File: config.mk
export PLATFORM = asap7
export DESIGN_NAME = uart_rx_fifo
export DESIGN_NICKNAME = d
export VERILOG_FILES = /design/src/rtl/uart_rx_fifo.sv
export SDC_FILE = /design/constraint.sdc
export NUM_CORES = 1
export LEC_CHECK = 0
export BUFFER_PORTS_ARGS = -buffer_cell BUFx4_ASAP7_75t_R
export CAP_MARGIN = 20
export CORE_ASPECT_RATIO = 0.6
export CORE_MARGIN = 1
export CORE_UTILIZATION = 55
export CORNER = BC
export CTS_CLUSTER_DIAMETER = 15
export DETAILED_ROUTE_END_ITERATION = 6
export PLACE_DENSITY = 0.84
export SYNTH_ARGS = -nofsm -noshare
export SYNTH_HDL_FRONTEND = slang
export SYNTH_SLANG_ARGS = --single-unit
File: constraint.sdc
# times in ps, capacitances in fF
create_clock -name CLK -period 244 [get_ports CLK]
set_input_delay 36.6 -clock CLK [delete_from_list [all_inputs] [get_ports CLK]]
set_output_delay 36.6 -clock CLK [all_outputs]
set_load 2 [all_outputs]
File: src/rtl/uart_rx_fifo.sv
// Receive FIFO between the UART receiver and the system-side consumer.
// Registered read data, registered status flags, sticky overflow/underflow.
module uart_rx_fifo #(
  parameter int DATAWIDTH   = 8,
  parameter int ADDRWIDTH   = 4,
  parameter int AFULL_LEVEL = 12
) (
  input  logic                 CLK,
  input  logic                 RST,
  input  logic                 WRITE,
  input  logic [DATAWIDTH-1:0] WDATA,
  output logic                 ISFULL,
  input  logic                 READ,
  output logic [DATAWIDTH-1:0] RDATA,
  output logic                 ISEMPTY,
  output logic                 ALMOST_FULL,
  output logic [ADDRWIDTH:0]   COUNT,
  output logic                 OVERFLOW,
  output logic                 UNDERFLOW,
  input  logic                 CLR_ERR
);

  localparam logic [ADDRWIDTH:0] DEPTH_C = (ADDRWIDTH+1)'(1) << ADDRWIDTH;
  localparam logic [ADDRWIDTH:0] AFULL_C = (ADDRWIDTH+1)'(AFULL_LEVEL);

  logic [DATAWIDTH-1:0] mem [DEPTH_C];
  logic [ADDRWIDTH-1:0] wr_ptr;
  logic [ADDRWIDTH-1:0] rd_ptr;
  logic                 wr_accept;
  logic                 rd_accept;
  logic                 ovf_event;
  logic                 unf_event;
  logic [ADDRWIDTH:0]   count_next;

  // A read on a full FIFO frees a slot, so a concurrent write is also taken.
  always_comb begin
    rd_accept  = READ & ~ISEMPTY;
    wr_accept  = WRITE & (~ISFULL | rd_accept);
    ovf_event  = WRITE & ~wr_accept;
    unf_event  = READ & ISEMPTY;
    count_next = COUNT;
    if (wr_accept && !rd_accept)
      count_next = COUNT + (ADDRWIDTH+1)'(1);
    else if (rd_accept && !wr_accept)
      count_next = COUNT - (ADDRWIDTH+1)'(1);
  end

  always_ff @(posedge CLK) begin
    if (wr_accept)
      mem[wr_ptr] <= WDATA;
  end

  always_ff @(posedge CLK) begin
    if (RST) begin
      wr_ptr      <= '0;
      rd_ptr      <= '0;
      RDATA       <= '0;
      COUNT       <= '0;
      ISEMPTY     <= 1'b1;
      ISFULL      <= 1'b0;
      ALMOST_FULL <= 1'b0;
      OVERFLOW    <= 1'b0;
      UNDERFLOW   <= 1'b0;
    end else begin
      if (wr_accept)
        wr_ptr <= wr_ptr + ADDRWIDTH'(1);
      if (rd_accept) begin
        RDATA  <= mem[rd_ptr];
        rd_ptr <= rd_ptr + ADDRWIDTH'(1);
      end
      COUNT       <= count_next;
      ISEMPTY     <= (count_next == '0);
      ISFULL      <= (count_next == DEPTH_C);
      ALMOST_FULL <= (count_next >= AFULL_C);
      // A new error event in the same cycle as CLR_ERR keeps the flag set.
      OVERFLOW    <= ovf_event | (OVERFLOW & ~CLR_ERR);
      UNDERFLOW   <= unf_event | (UNDERFLOW & ~CLR_ERR);
    end
  end

endmodule

; ---- Yosys cells after proc, flatten, opt, wreduce, memory -nomap -nowiden
; Memory sizes are Yosys's and may differ from the RTL's. A register that Yosys moved wholly into a read port is not among the register bits.
; Cells that the tools add are included.
[totals]
out_inout_bits = 18
inputBits = 13
word_cells = 37
regBits = 18
ramBits = 128
n_memories = 1
[classes]
bitwise = 13
n_reduce_logical = 5
magnitude_cmp = 1
add_sub_neg = 4
n_eq_ne = 1
mux = 4
[memory_table]
columns = name, depth, word_bits, rd, rd_ports_with_merged_regs, write_ports, line
row1 = mem, 16, 8, 1, 1, 1, 26  ; logic [DATAWIDTH-1:0] mem [DEPTH_C];
[op_table]
columns = operator, n
row1 = 5-bit two-way mux, 2
row2 = "4-bit by 1-bit adder with 4-bit output, second input constant", 2
row3 = 1-bit bitwise AND, 6
row4 = "5-bit by 1-bit adder with 5-bit output, second input constant", 1
row5 = "5-bit equality test, second input constant", 1
row6 = "5-bit by 4-bit greater-or-equal comparator with 1-bit output, second input constant", 1
row7 = 5-bit zero test, 1
row8 = "5-bit by 1-bit subtractor with 5-bit output, second input constant", 1
row9 = 1-bit NOT, 4
row10 = 1-bit bitwise OR, 3
row11 = 1-bit logical AND, 2
row12 = 1-bit zero test, 2
row13 = 1-bit two-way mux, 2

; ---- Longest topological paths before layout
; Gate-level depths: netlist of the first run.
[logic_depth]
word_depth = 9
mapped_depth = 7
mapped_depth_nobuf = 5

; ---- Worst setup path before layout of the first run
; Ideal clock, no wire load.
[synth_timing]
path_type = reg2reg
from = register ISEMPTY
to = memory mem[0][5]
path_stages_with_launch = 7
path_slack_ps = 55.7
setup_time_ps = 15.1
n_path_buf = 1
t_required_ps = 228.9
t_arrival_ps = 173.3
period_less_slack_ps = 188.3
cell_sequence = DFFHQNx1 AO21x2 AND4x2 NAND2x2 BUFx3 NAND2x1 OA21x2
[synth_between]
elab_chain_cells = 6
[synth_lines]
columns = item, line
row1 = start: declaration, 15  ; output logic ISEMPTY,
row2 = start signal: assignment, 72  ; ISEMPTY <= (count_next == '0);
row3 = 1-bit NOT, 37  ; rd_accept = READ & ~ISEMPTY;
row4 = 1-bit bitwise AND, 37
row5 = 1-bit bitwise OR, 38  ; wr_accept = WRITE & (~ISFULL | rd_accept);
row6 = 1-bit bitwise AND, 38
row7 = 1-bit two-way mux, 49  ; if (wr_accept)
row8 = 1-bit two-way mux (implied by the code), 50  ; mem[wr_ptr] <= WDATA;
row9 = end: declaration, 26
; Every way passes these cells.

==> results of run 1 <==
## layout make-up
type,count,area share [%]
clock buffer,23,4.60
clock inverter,9,0.900
inverter,47,1.84
multi-input combinational,545,46.8
sequential,154,39.6
tap,78,2.01
timing repair buffer,48,4.24
## critical path, stage by stage (launching register included)
cell	delay [ps]
DFFHQNx2	46
BUFx6f	26
BUFx6f	28
AND2x2	16
AO21x1	18
AOI22x1	12
AND3x1	21
OR3x1	12
## stage by stage
stage / area [sq um] / hold slack [ps]
after global routing: 113 / 1.25
after floorplan: 105 / 40.2
after detailed placement: 107 / 44.1
after global placement: 107 / 44.0
final: 113 / 2.82
after CTS: 113 / 2.60
## power by group through the flow
stage / Clock [mW] / Combinational, mW / Sequential, mW
final: 1.04 / 0.554 / 1.22
after global routing: 1.07 / 0.579 / 1.23
after CTS: 1.04 / 0.552 / 1.22
after detailed placement: 0 / 0.549 / 1.25
after global placement: 0 / 0.544 / 1.25
after floorplan: 0 / 0.486 / 1.24
## logic make-up after synthesis
logic type	count (synthesis)	share of synthesized area, %
AND/OR/NAND/NOR	295	25.8
flip-flops	154	42.8
AO/OA/AOI/OAI	243	23.7
buffers and inverters	100	6.64
XOR/XNOR	7	1.07
## metal layers
layer	share of wire [%]	vias up	wire length, um
M7	0	-	0
M6	0	0	0
M5	1.6	0	32
M4	13	42	258
M3	42	488	853
M2	44	3711	882
M1	-	2710	-
## state kept, by name (all words and copies together), names as in the netlist
register	flops
mem	128
RDATA	8
COUNT	5
rd_ptr	4
wr_ptr	4
ALMOST_FULL	1
ISEMPTY	1
ISFULL	1
OVERFLOW	1
UNDERFLOW	1
## worst paths after layout
path / start / endpoint / slack (ps) / cells after the start
setup / recovery: rd_ptr[0]$_SDFFE_PP0P_ / RDATA[1]$_SDFFE_PP0P_ / 38 / 7
hold / removal: WDATA[6] / mem[12][6]$_DFFE_PP_ / 3 / 2
hold reg to reg: mem[12][5]$_DFFE_PP_ / mem[12][5]$_DFFE_PP_ / 45 / 2
setup reg to reg: rd_ptr[0]$_SDFFE_PP0P_ / RDATA[1]$_SDFFE_PP0P_ / 38 / 7
## Yosys cell counts (16+ instances only)
cell	count
DFFHQNx1	154
OA21x2	66
AND2x2	65
NOR2x1	71
AOI22x1	22
AO21x1	122
BUFx2	29
NAND2x1	78
OA211x2	16
OR3x1	19
AND3x1	33
INVx1	45
## repair_timing
item                                    in CTS  in global routing
endpoints found under the setup margin       0                  0
endpoints found under the hold margin        3                  1
hold buffers                                 3                  1
==> impl_metrics.tcl, run 1 <==
set metrics [dict create \
    syn_inst 799 \
    clock_path_buffers 2 \
    fin_crit_sh_pct 84.3 \
    antenna_left 0 \
    setup_violations 0 \
    instances_no_fill 904 \
    outcome "completed" \
    n_antenna_cell 0 \
    die_area_sq_um 252 \
    initial_core_util_pct 56.1 \
    use_m2_pct 27.1 \
    portBuffers 30 \
    multi_input_area_sq_um 53.0 \
    slew_headroom_pct 73.3 \
    drv_slew 0 \
    start_kind "flip-flop" \
    die_width_um 19.8 \
    cts_buffers 17 \
    synth_area_leaders "DFFHQNx1 43%, AO21x1 10%, NAND2x1 6.5%" \
    end_kind "flip-flop" \
    rows 39 \
    tightest_slew_ps 85.6 \
    grt_pass1_vias 6276 \
    vdd_drop_max_uv 8760 \
    grt_max_degree 54 \
    num-nets-final 826 \
    via_count 6951 \
    fin_crit_ps 206 \
    seq_area_sq_um 44.9 \
    worst_ep_required_time_ps 298 \
    postSynth.asyncResetShare_pct 0 \
    cts_root_buffer "BUFx4" \
    cap_violations 0 \
    dr.pass1.iters 4 \
    cts.repair.resized 0 \
    syn_area_sq_um 105 \
    area_delta_synth_final_pct 8.06 \
    p_switching_mw 0.747 \
    post-dp-hpwl_um 1360 \
    final_common_cell "DFFHQNx1" \
    fill_cells 919 \
    yosysTopAreaCellShare_pct 42.8 \
    cts_tree "built" \
    crit_fanout 53 \
    remaining_drc_errors 0 \
    critical_path_class "flip-flop to flip-flop" \
    core_sq_um 187 \
    grt_pass1_wl_um 3200 \
    p_leak_nw 79.3 \
    via_per_inst 7.69 \
    crit_arrival_ps 259 \
    htreeDepth 4 \
    yosysWarnings 1 \
    routedWlPerCell_um 2.24 \
    io-pin-count 31 \
    synthFlopType "DFFHQNx1" \
    routabilityCongestion 0.566 \
    mostFrequentLayoutCells "153 x DFFHQNx1, 122 x AO21x1, 78 x NAND2x1, 71 x NOR2x1, 66 x OA21x2" \
    power_frac_comb_pct 19.7 \
    yosysSeqAreaShare_pct 42.8 \
    fin_util_pct 60.6 \
    timing.fmax_ghz 4.86 \
    post-place-ws_ps 34.3 \
    hold_path_class "primary input to flip-flop" \
    netSwitchingFraction_pct 26.5 \
    die_y_um 12.7 \
    rsz0062_at_grt "no" \
    grt_use_m3_pct 17.4 \
    drive_gt1_share_pct 31.6 \
    power_mw 2.82 \
    synth_nets 812 \
    cts.sinks 154 \
    pwr-share-seq_pct 43.4 \
    timing.setup.tns_ps 0 \
    syn_avg_cell_area_sq_um 0.131 \
    busiest_layer "M2" \
    synthDistinctLibCells 33 \
    ys_seq_elements 154 \
    setup_ws_ps 38.2 \
    grt-ovfl-total 0 \
    synth_top_area_cell "DFFHQNx1" \
    wl_um 2030 \
    track_usage_pct 10.0 \
    power_density_nw_per_um2 24800 \
    initialDrtViolationCount 173 \
    p_int_mw 2.07 \
    clk_latency_ps 64 \
    clockPowerShare_pct 37.0 \
    placedCellCount 868 \
    hold_viol 0 \
    finalClockSkew_ps 4.92 \
    cts_setup_buffers 0 \
    m4_usage_pct 2.90 \
    clk_pin_slew_ps 13 \
]
No activity file was read; power rests on OpenSTA's default activity.
==> run 2, diff against run 1 <==
--- a/config.mk
+++ b/config.mk
@@ -5,6 +5,7 @@
 export SDC_FILE = /design/constraint.sdc
 export NUM_CORES = 1
 export LEC_CHECK = 0
+export ABC_AREA = 1
 export BUFFER_PORTS_ARGS = -buffer_cell BUFx4_ASAP7_75t_R
 export CAP_MARGIN = 20
 export CORE_ASPECT_RATIO = 0.6
@@ -13,7 +14,7 @@
 export CORNER = BC
 export CTS_CLUSTER_DIAMETER = 15
 export DETAILED_ROUTE_END_ITERATION = 6
-export PLACE_DENSITY = 0.84
+export PLACE_DENSITY = 0.87
 export SYNTH_ARGS = -nofsm -noshare
 export SYNTH_HDL_FRONTEND = slang
 export SYNTH_SLANG_ARGS = --single-unit
==> constraint.sdc (replaced) <==
# times in ps, capacitances in fF
create_clock -name CLK -period 171 [get_ports CLK]
set_input_delay 25.65 -clock CLK [delete_from_list [all_inputs] [get_ports CLK]]
set_output_delay 25.65 -clock CLK [all_outputs]
set_load 2 [all_outputs]
==> run 2 against run 1 <==
Net effect:
- the flow now finishes with violations (setup timing)
- largest power group unchanged
- sequential share of layout area decreased by 4.7 points
- largest cell class unchanged
- maximum frequency increased by 10%
- clock-buffer cell count increased by 1
- cell count grew 14%
- clock skew shrank 0.87 ps
- global-route usage up 0.77 points
- final area is 14% higher
- routed wire length up 18%
- non-clock buffer count up 70
==> impl_metrics.tcl, run 2 <==
set metrics [dict create \
    outcome "complete, but fails checks" \
    violations "setup timing" \
    routabilityCongestion 0.557 \
    cts_buffers 17 \
    synthTopCellsByCount "154 x DFFHQNx1, 126 x OA21x2, 106 x NAND2x1" \
    wl_um 2390 \
    path_common_cell "NAND2x2" \
    dr.pass1.iters 3 \
    synth_nets 855 \
    critPathMaxStageDelay_ps 44 \
    post-dp-hpwl_um 1430 \
    mostFrequentLayoutCells "153 x DFFHQNx1, 126 x OA21x2, 106 x NAND2x1, 98 x AO21x1, 80 x INVx1" \
    final_common_cell "DFFHQNx1" \
    clk_latency_ps 63 \
    num-nets-final 949 \
    finalClockSkew_ps 4.06 \
    fin_crit_ps 187 \
    grt_pass1_wl_um 3550 \
    vdd_drop_max_uv 12400 \
    syn_area_sq_um 109 \
    grt_max_degree 25 \
    critical-path-top-delay-family "simple AND/OR/NAND/NOR gates" \
    grt-ovfl-total 0 \
    routedWlPerCell_um 2.33 \
    rrSetupSlack_ps -16 \
    via_count 7749 \
    p_switching_mw 1.13 \
    clk_pin_slew_ps 14 \
    largest_register_ffs 128 \
    tightest_slew_ps 68.0 \
    io-pin-count 31 \
    power_frac_comb_pct 20.7 \
    die_y_um 12.9 \
    slowest_stage "DFFHQNx1" \
    hold_path_class "primary input to flip-flop" \
    start_kind "flip-flop" \
    drv_slew 0 \
    crit_fanout 8 \
    hold_depth 3 \
    htreeDepth 4 \
    synth_area_leaders "DFFHQNx1 41%, OA21x2 12%, NAND2x1 8.5%" \
    remaining_drc_errors 0 \
    initial_core_util_pct 57.0 \
    yosysMostFrequentCell "DFFHQNx1" \
    portBuffers 30 \
    rows 39 \
    hold_viol 0 \
    die_area_sq_um 259 \
    drive_gt1_share_pct 37.8 \
    clockPowerShare_pct 38.3 \
    timing.fmax_ghz 5.35 \
    ys_seq_elements 154 \
    cts_tree "built" \
    seq_area_sq_um 44.9 \
    synthFlopType "DFFHQNx1" \
    hold_ws_ps 3.53 \
    slew_headroom_pct 78.8 \
    synth_top_area_cell "DFFHQNx1" \
    cts_root_buffer "BUFx4" \
    multi_input_area_sq_um 57.2 \
    p_leak_nw 92.8 \
    cts.sinks 154 \
    critical_path_class "flip-flop to flip-flop" \
    clock_path_buffers 2 \
    pwr-share-seq_pct 41.0 \
    power_mw 4.11 \
    hold_path_end "mem[12][5]$_DFFE_PP_" \
    die_width_um 20.1 \
    regMostFlops "mem" \
    track_usage_pct 10.8 \
    m3_length_um 998 \
    syn_inst 842 \
    setup_violations 141 \
    wirelength_m2_um 962 \
    initialDrtViolationCount 144 \
    via_per_inst 7.55 \
    setup_ws_ps -16.0 \
    yosysTopAreaCellShare_pct 41.4 \
    end_kind "flip-flop" \
    cap_violations 0 \
    crit_path_cell_trace "NAND2x2 > AND2x4 > NOR2x2 > AND3x4 > NAND2x2 > BUFx6f > NOR2x1 > AO21x2" \
    p_int_mw 2.99 \
    power_density_nw_per_um2 32000 \
    grt_pass1_vias 6769 \
    core_sq_um 190 \
    instances_no_fill 1027 \
    yosysWarnings 1 \
    postSynth.asyncResetShare_pct 0 \
    area_delta_synth_final_pct 18.6 \
    r2r_end "mem[2][5]$_DFFE_PP_" \
    worstPathBufferInverterCount 1 \
    rr_worst_depth 8 \
    yosysSeqAreaShare_pct 41.4 \
    reg_top3 "mem: 128 flops, RDATA: 8 flops, COUNT: 5 flops" \
    regToRegStartpoint "ISEMPTY$_SDFF_PP1_" \
    dpl_cell_area_sq_um 115 \
    antenna_left 0 \
    postLayoutCellArea_sq_um 129 \
    fin_crit_sh_pct 109 \
    netSwitchingFraction_pct 27.4 \
    fill_cells 867 \
    crit_arrival_ps 245 \
    n_antenna_cell 0 \
    wl_m4_um 398 \
    worst_ep_required_time_ps 229 \
    hp-start "WDATA[5]" \
    syn_avg_cell_area_sq_um 0.129 \
    placedCellCount 958 \
    synthDistinctLibCells 32 \
    rsz0062_at_grt "yes" \
]
run 2: cell count changes after synthesis, moves of 10 or more:
cell	previous run	this run
OA21x2	66	126
AND2x2	65	10
NOR2x1	71	83
AO21x1	122	98
AND3x1	33	4
INVx1	45	82
AOI22x1	22	1
OA211x2	16	2
AOI21x1	6	52
NAND2x1	78	106
OAI21x1	3	13
OR3x1	19	2
run 2: power by group through the flow:
stage	Sequential, mW	Clock [mW]	Combinational (mW)
5_1_grt	1.69	1.62	0.884
3_3_place_gp	1.73	0	0.774
4_1_cts	1.69	1.57	0.813
6_report	1.69	1.57	0.851
2_1_floorplan	1.73	0	0.634
3_5_place_dp	1.73	0	0.782
run 2: tightest hold or removal path, stage by stage:
cell and delay (ps):
BUFx2 10, BUFx4 22, OA21x2 19
run 2: logic make-up after synthesis:
kind of cell	count (synthesis)	share of synthesized area (%)
DFF	154	41.4
AOI/OAI and AO/OA	309	29.3
and+or+nand+nor	239	21.1
buffers and inverters	138	7.94
xor gates and xnor gates	2	0.296
run 2: per-stage QoR:
| step | util, % | setup WS, ps | setup TNS (ps) |
|---|---|---|---|
| floorplan | - | -24.9 | -2743 |
| global placement | 60.6 | -12.9 | -1141 |
| detailed placement | 60.6 | -15.1 | -1380 |
| CTS | 66.1 | -11.3 | -1112 |
| global route | 67.6 | -19.0 | -2034 |
| finish | 67.6 | -16.0 | -1494 |
run 2: layout make-up:
cell class                 count  area share (%)
clock buffer                  24            4.27
inverter                      86            3.06
multi-input combinational    559            44.4
tap                           78            1.77
timing repair buffer         118            10.1
sequential                   154            34.9
clock inverter                 8            1.52
run 2: timing repair:
item                                   4_1_cts  5_1_grt
setup endpoints to repair                  141      149
endpoints found under the hold margin      107        0
gates resized for setup                     23       40
setup buffers                                3        9
pin swaps                                   11       12
cloned                                      10        3
hold buffers                                14        0
run 2: how the worst max path moves through the flow:
stage,startpoint,endpoint,slack (ps),depth (start not counted)
after floorplan,ISEMPTY$_SDFF_PP1_,mem[15][6]$_DFFE_PP_,-25,8
after global placement,ISEMPTY$_SDFF_PP1_,mem[15][3]$_DFFE_PP_,-13,6
after global routing,ISEMPTY$_SDFF_PP1_,mem[4][3]$_DFFE_PP_,-19,6
after CTS,ISEMPTY$_SDFF_PP1_,mem[4][5]$_DFFE_PP_,-11,7
after detailed placement,READ,mem[5][0]$_DFFE_PP_,-15,8
final,ISEMPTY$_SDFF_PP1_,mem[2][5]$_DFFE_PP_,-16,8
run 2: routing by layer:
layer	up-vias	global-route usage (%)	share of wire [%]
M1	2938	-	-
M2	4162	29.1	40
M3	617	18.9	42
M4	32	3.31	17
M5	0	1.70	1.2
M6	0	0	0
M7	-	0	0
==> run 3, diff against run 2 <==
--- a/config.mk
+++ b/config.mk
@@ -8,13 +8,16 @@
 export ABC_AREA = 1
 export BUFFER_PORTS_ARGS = -buffer_cell BUFx4_ASAP7_75t_R
 export CAP_MARGIN = 20
+export CELL_PAD_IN_SITES_DETAIL_PLACEMENT = 1
+export CELL_PAD_IN_SITES_GLOBAL_PLACEMENT = 1
 export CORE_ASPECT_RATIO = 0.6
 export CORE_MARGIN = 1
-export CORE_UTILIZATION = 55
+export CORE_UTILIZATION = 45
 export CORNER = BC
 export CTS_CLUSTER_DIAMETER = 15
 export DETAILED_ROUTE_END_ITERATION = 6
-export PLACE_DENSITY = 0.87
+export PLACE_DENSITY = 0.88
+export SLEW_MARGIN = 20
 export SYNTH_ARGS = -nofsm -noshare
 export SYNTH_HDL_FRONTEND = slang
 export SYNTH_SLANG_ARGS = --single-unit
==> run 3 against run 2 <==
Net effect:
- the run still ends with setup timing unresolved
- cell count up 3.0%
- sequential power barely moved
- routed wire length up 21%
- sequential share of layout area is 0.13 points lower
- critical path depth unchanged
- critical path type unchanged
==> impl_metrics.tcl, run 3 (same netlist as run 2, synthesis figures left out) <==
set metrics [dict create \
    violations "setup timing" \
    setup_violations 148 \
    remaining_drc_errors 0 \
    area_delta_synth_final_pct 19.0 \
    power_frac_comb_pct 22.2 \
    pwr-share-seq_pct 41.5 \
    drv_slew 0 \
    via_per_inst 7.67 \
    reg_top3 "mem: 128 flops, RDATA: 8 flops, COUNT: 5 flops" \
    fin_crit_sh_pct 117 \
    timing.setup.tns_ps -2693 \
    antenna_left 0 \
    track_usage_pct 10.3 \
    critical_path_class "flip-flop to flip-flop" \
    largest_register_ffs 128 \
    cts.sinks 154 \
    htreeDepth 4 \
    rrSetupSlack_ps -29 \
    cts_buffers 17 \
    core_sq_um 237 \
    n_antenna_cell 0 \
    p_int_mw 2.93 \
    drive_gt1_share_pct 39.8 \
    initial_core_util_pct 45.7 \
    start_kind "flip-flop" \
    netSwitchingFraction_pct 28.1 \
    io-pin-count 31 \
    regMostFlops "mem" \
    outcome "complete, but fails checks" \
    wl_um 2890 \
    timing.fmax_ghz 4.99 \
    end_kind "flip-flop" \
    tightest_slew_ps 80.2 \
    p_leak_nw 93.7 \
    clk_pin_slew_ps 14 \
    p_switching_mw 1.14 \
    setup_ws_ps -29.5 \
    num-nets-final 970 \
    rsz0062_at_grt "yes" \
    grt_max_degree 29 \
    dr.pass1.iters 3 \
    power_density_nw_per_um2 31500 \
    postLayoutCellArea_sq_um 129 \
    hold_viol 0 \
    final_common_cell "DFFHQNx1" \
    finalClockSkew_ps 4.29 \
    die_area_sq_um 309 \
    grt_pass1_wl_um 3920 \
    worst_ep_required_time_ps 232 \
    routedWlPerCell_um 2.73 \
    slew_headroom_pct 74.9 \
    routabilityCongestion 0.549 \
    fin_util_pct 54.4 \
    cap_violations 0 \
    clock_path_buffers 2 \
    fin_crit_ps 200 \
    rows 44 \
    crit_arrival_ps 262 \
    initialDrtViolationCount 125 \
    cts_tree "built" \
    grt_pass1_vias 7193 \
    clk_latency_ps 64 \
    placedCellCount 960 \
    fill_cells 1557 \
    post-dp-hpwl_um 1590 \
    grt-ovfl-total 0 \
    instances_no_fill 1058 \
    die_y_um 14.0 \
    vdd_drop_max_uv 9700 \
    crit_fanout 8 \
    mostFrequentLayoutCells "154 x DFFHQNx1, 126 x OA21x2, 104 x NAND2x1, 98 x AO21x1, 75 x INVx1" \
    via_count 8110 \
    clockPowerShare_pct 36.3 \
    hold_path_class "primary input to flip-flop" \
    portBuffers 30 \
    dpl_cell_area_sq_um 114 \
    die_width_um 22.0 \
    cts_root_buffer "BUFx4" \
]
## run 3: cell types whose count changed in the layout (fill, tap and decap cells not counted), sizes merged
| cell | delta |
|---|---|
| NAND2 | -1 |
| INV | +6 |
| CKINVDC | -5 |
| BUF | +21 |
## run 3: per-stage QoR
step | power (mW) | setup slack [ps] | hold WS, ps
3_5_place_dp | 2.51 | -20.5 | 43.4
3_3_place_gp | 2.49 | -18.5 | 42.9
5_1_grt | 4.16 | -32.3 | -0.147
2_1_floorplan | 2.36 | -24.9 | 30.5
6_report | 4.07 | -29.5 | 2.81
4_1_cts | 3.99 | -16.6 | 0.117
## run 3: path summary, 6_finish.rpt
| path | start | to | depth (start not counted) |
|---|---|---|---|
| setup reg to reg | ISEMPTY$_SDFF_PP1_ | mem[7][7]$_DFFE_PP_ | 8 |
| setup / recovery | ISEMPTY$_SDFF_PP1_ | mem[7][7]$_DFFE_PP_ | 8 |
| hold reg to reg | mem[6][3]$_DFFE_PP_ | mem[6][3]$_DFFE_PP_ | 2 |
| hold / removal | WDATA[0] | mem[1][0]$_DFFE_PP_ | 3 |
## run 3: worst max-delay path, stage by stage, from the launching register on
cell and delay (ps):
DFFHQNx1 46, NAND2x2 13, AND2x4 16, NOR2x2 14
AND3x4 31, NAND2x2 15, BUFx3 25, NOR2x1 11
AO21x2 21
## run 3: repair_timing
| item | in CTS | in global routing |
|---|---|---|
| hold buffers | 12 | 1 |
| pin swaps | 7 | 34 |
| cloned | 6 | 6 |
| resized for setup | 31 | 51 |
| hold endpoints to repair | 108 | 2 |
| setup buffers | 15 | 28 |
| endpoints found under the setup margin | 140 | 153 |
## run 3: layout make-up
class                   instances  area [sq um]  share of cell area, %
flip-flops and latches        154          44.9                   34.8
inverters                      86          4.07                   3.15
repair buffers                140          14.4                   11.1
clock buffers                  23          5.06                   3.92
multi-input cells             558          57.3                   44.4
well taps                      88          2.57                   1.99
clock inverters                 9         0.860                  0.666
## run 3: layer usage
| layer | wire (um) | global-route usage [%] | vias to the layer above |
|---|---|---|---|
| M5 | 43 | 1.84 | 0 |
| M3 | 1340 | 19.1 | 528 |
| M4 | 363 | 3.48 | 46 |
| M2 | 1140 | 25.8 | 4559 |
| M6 | 0 | 0 | 0 |
| M1 | - | - | 2977 |
| M7 | 0 | 0 | - |
## run 3: power by group through the flow
stage,Combinational [mW],Sequential (mW),Clock [mW]
floorplan,0.634,1.73,0
global placement,0.761,1.73,0
detailed placement,0.773,1.73,0
CTS,0.820,1.69,1.48
global route,0.940,1.70,1.53
finish,0.904,1.69,1.48
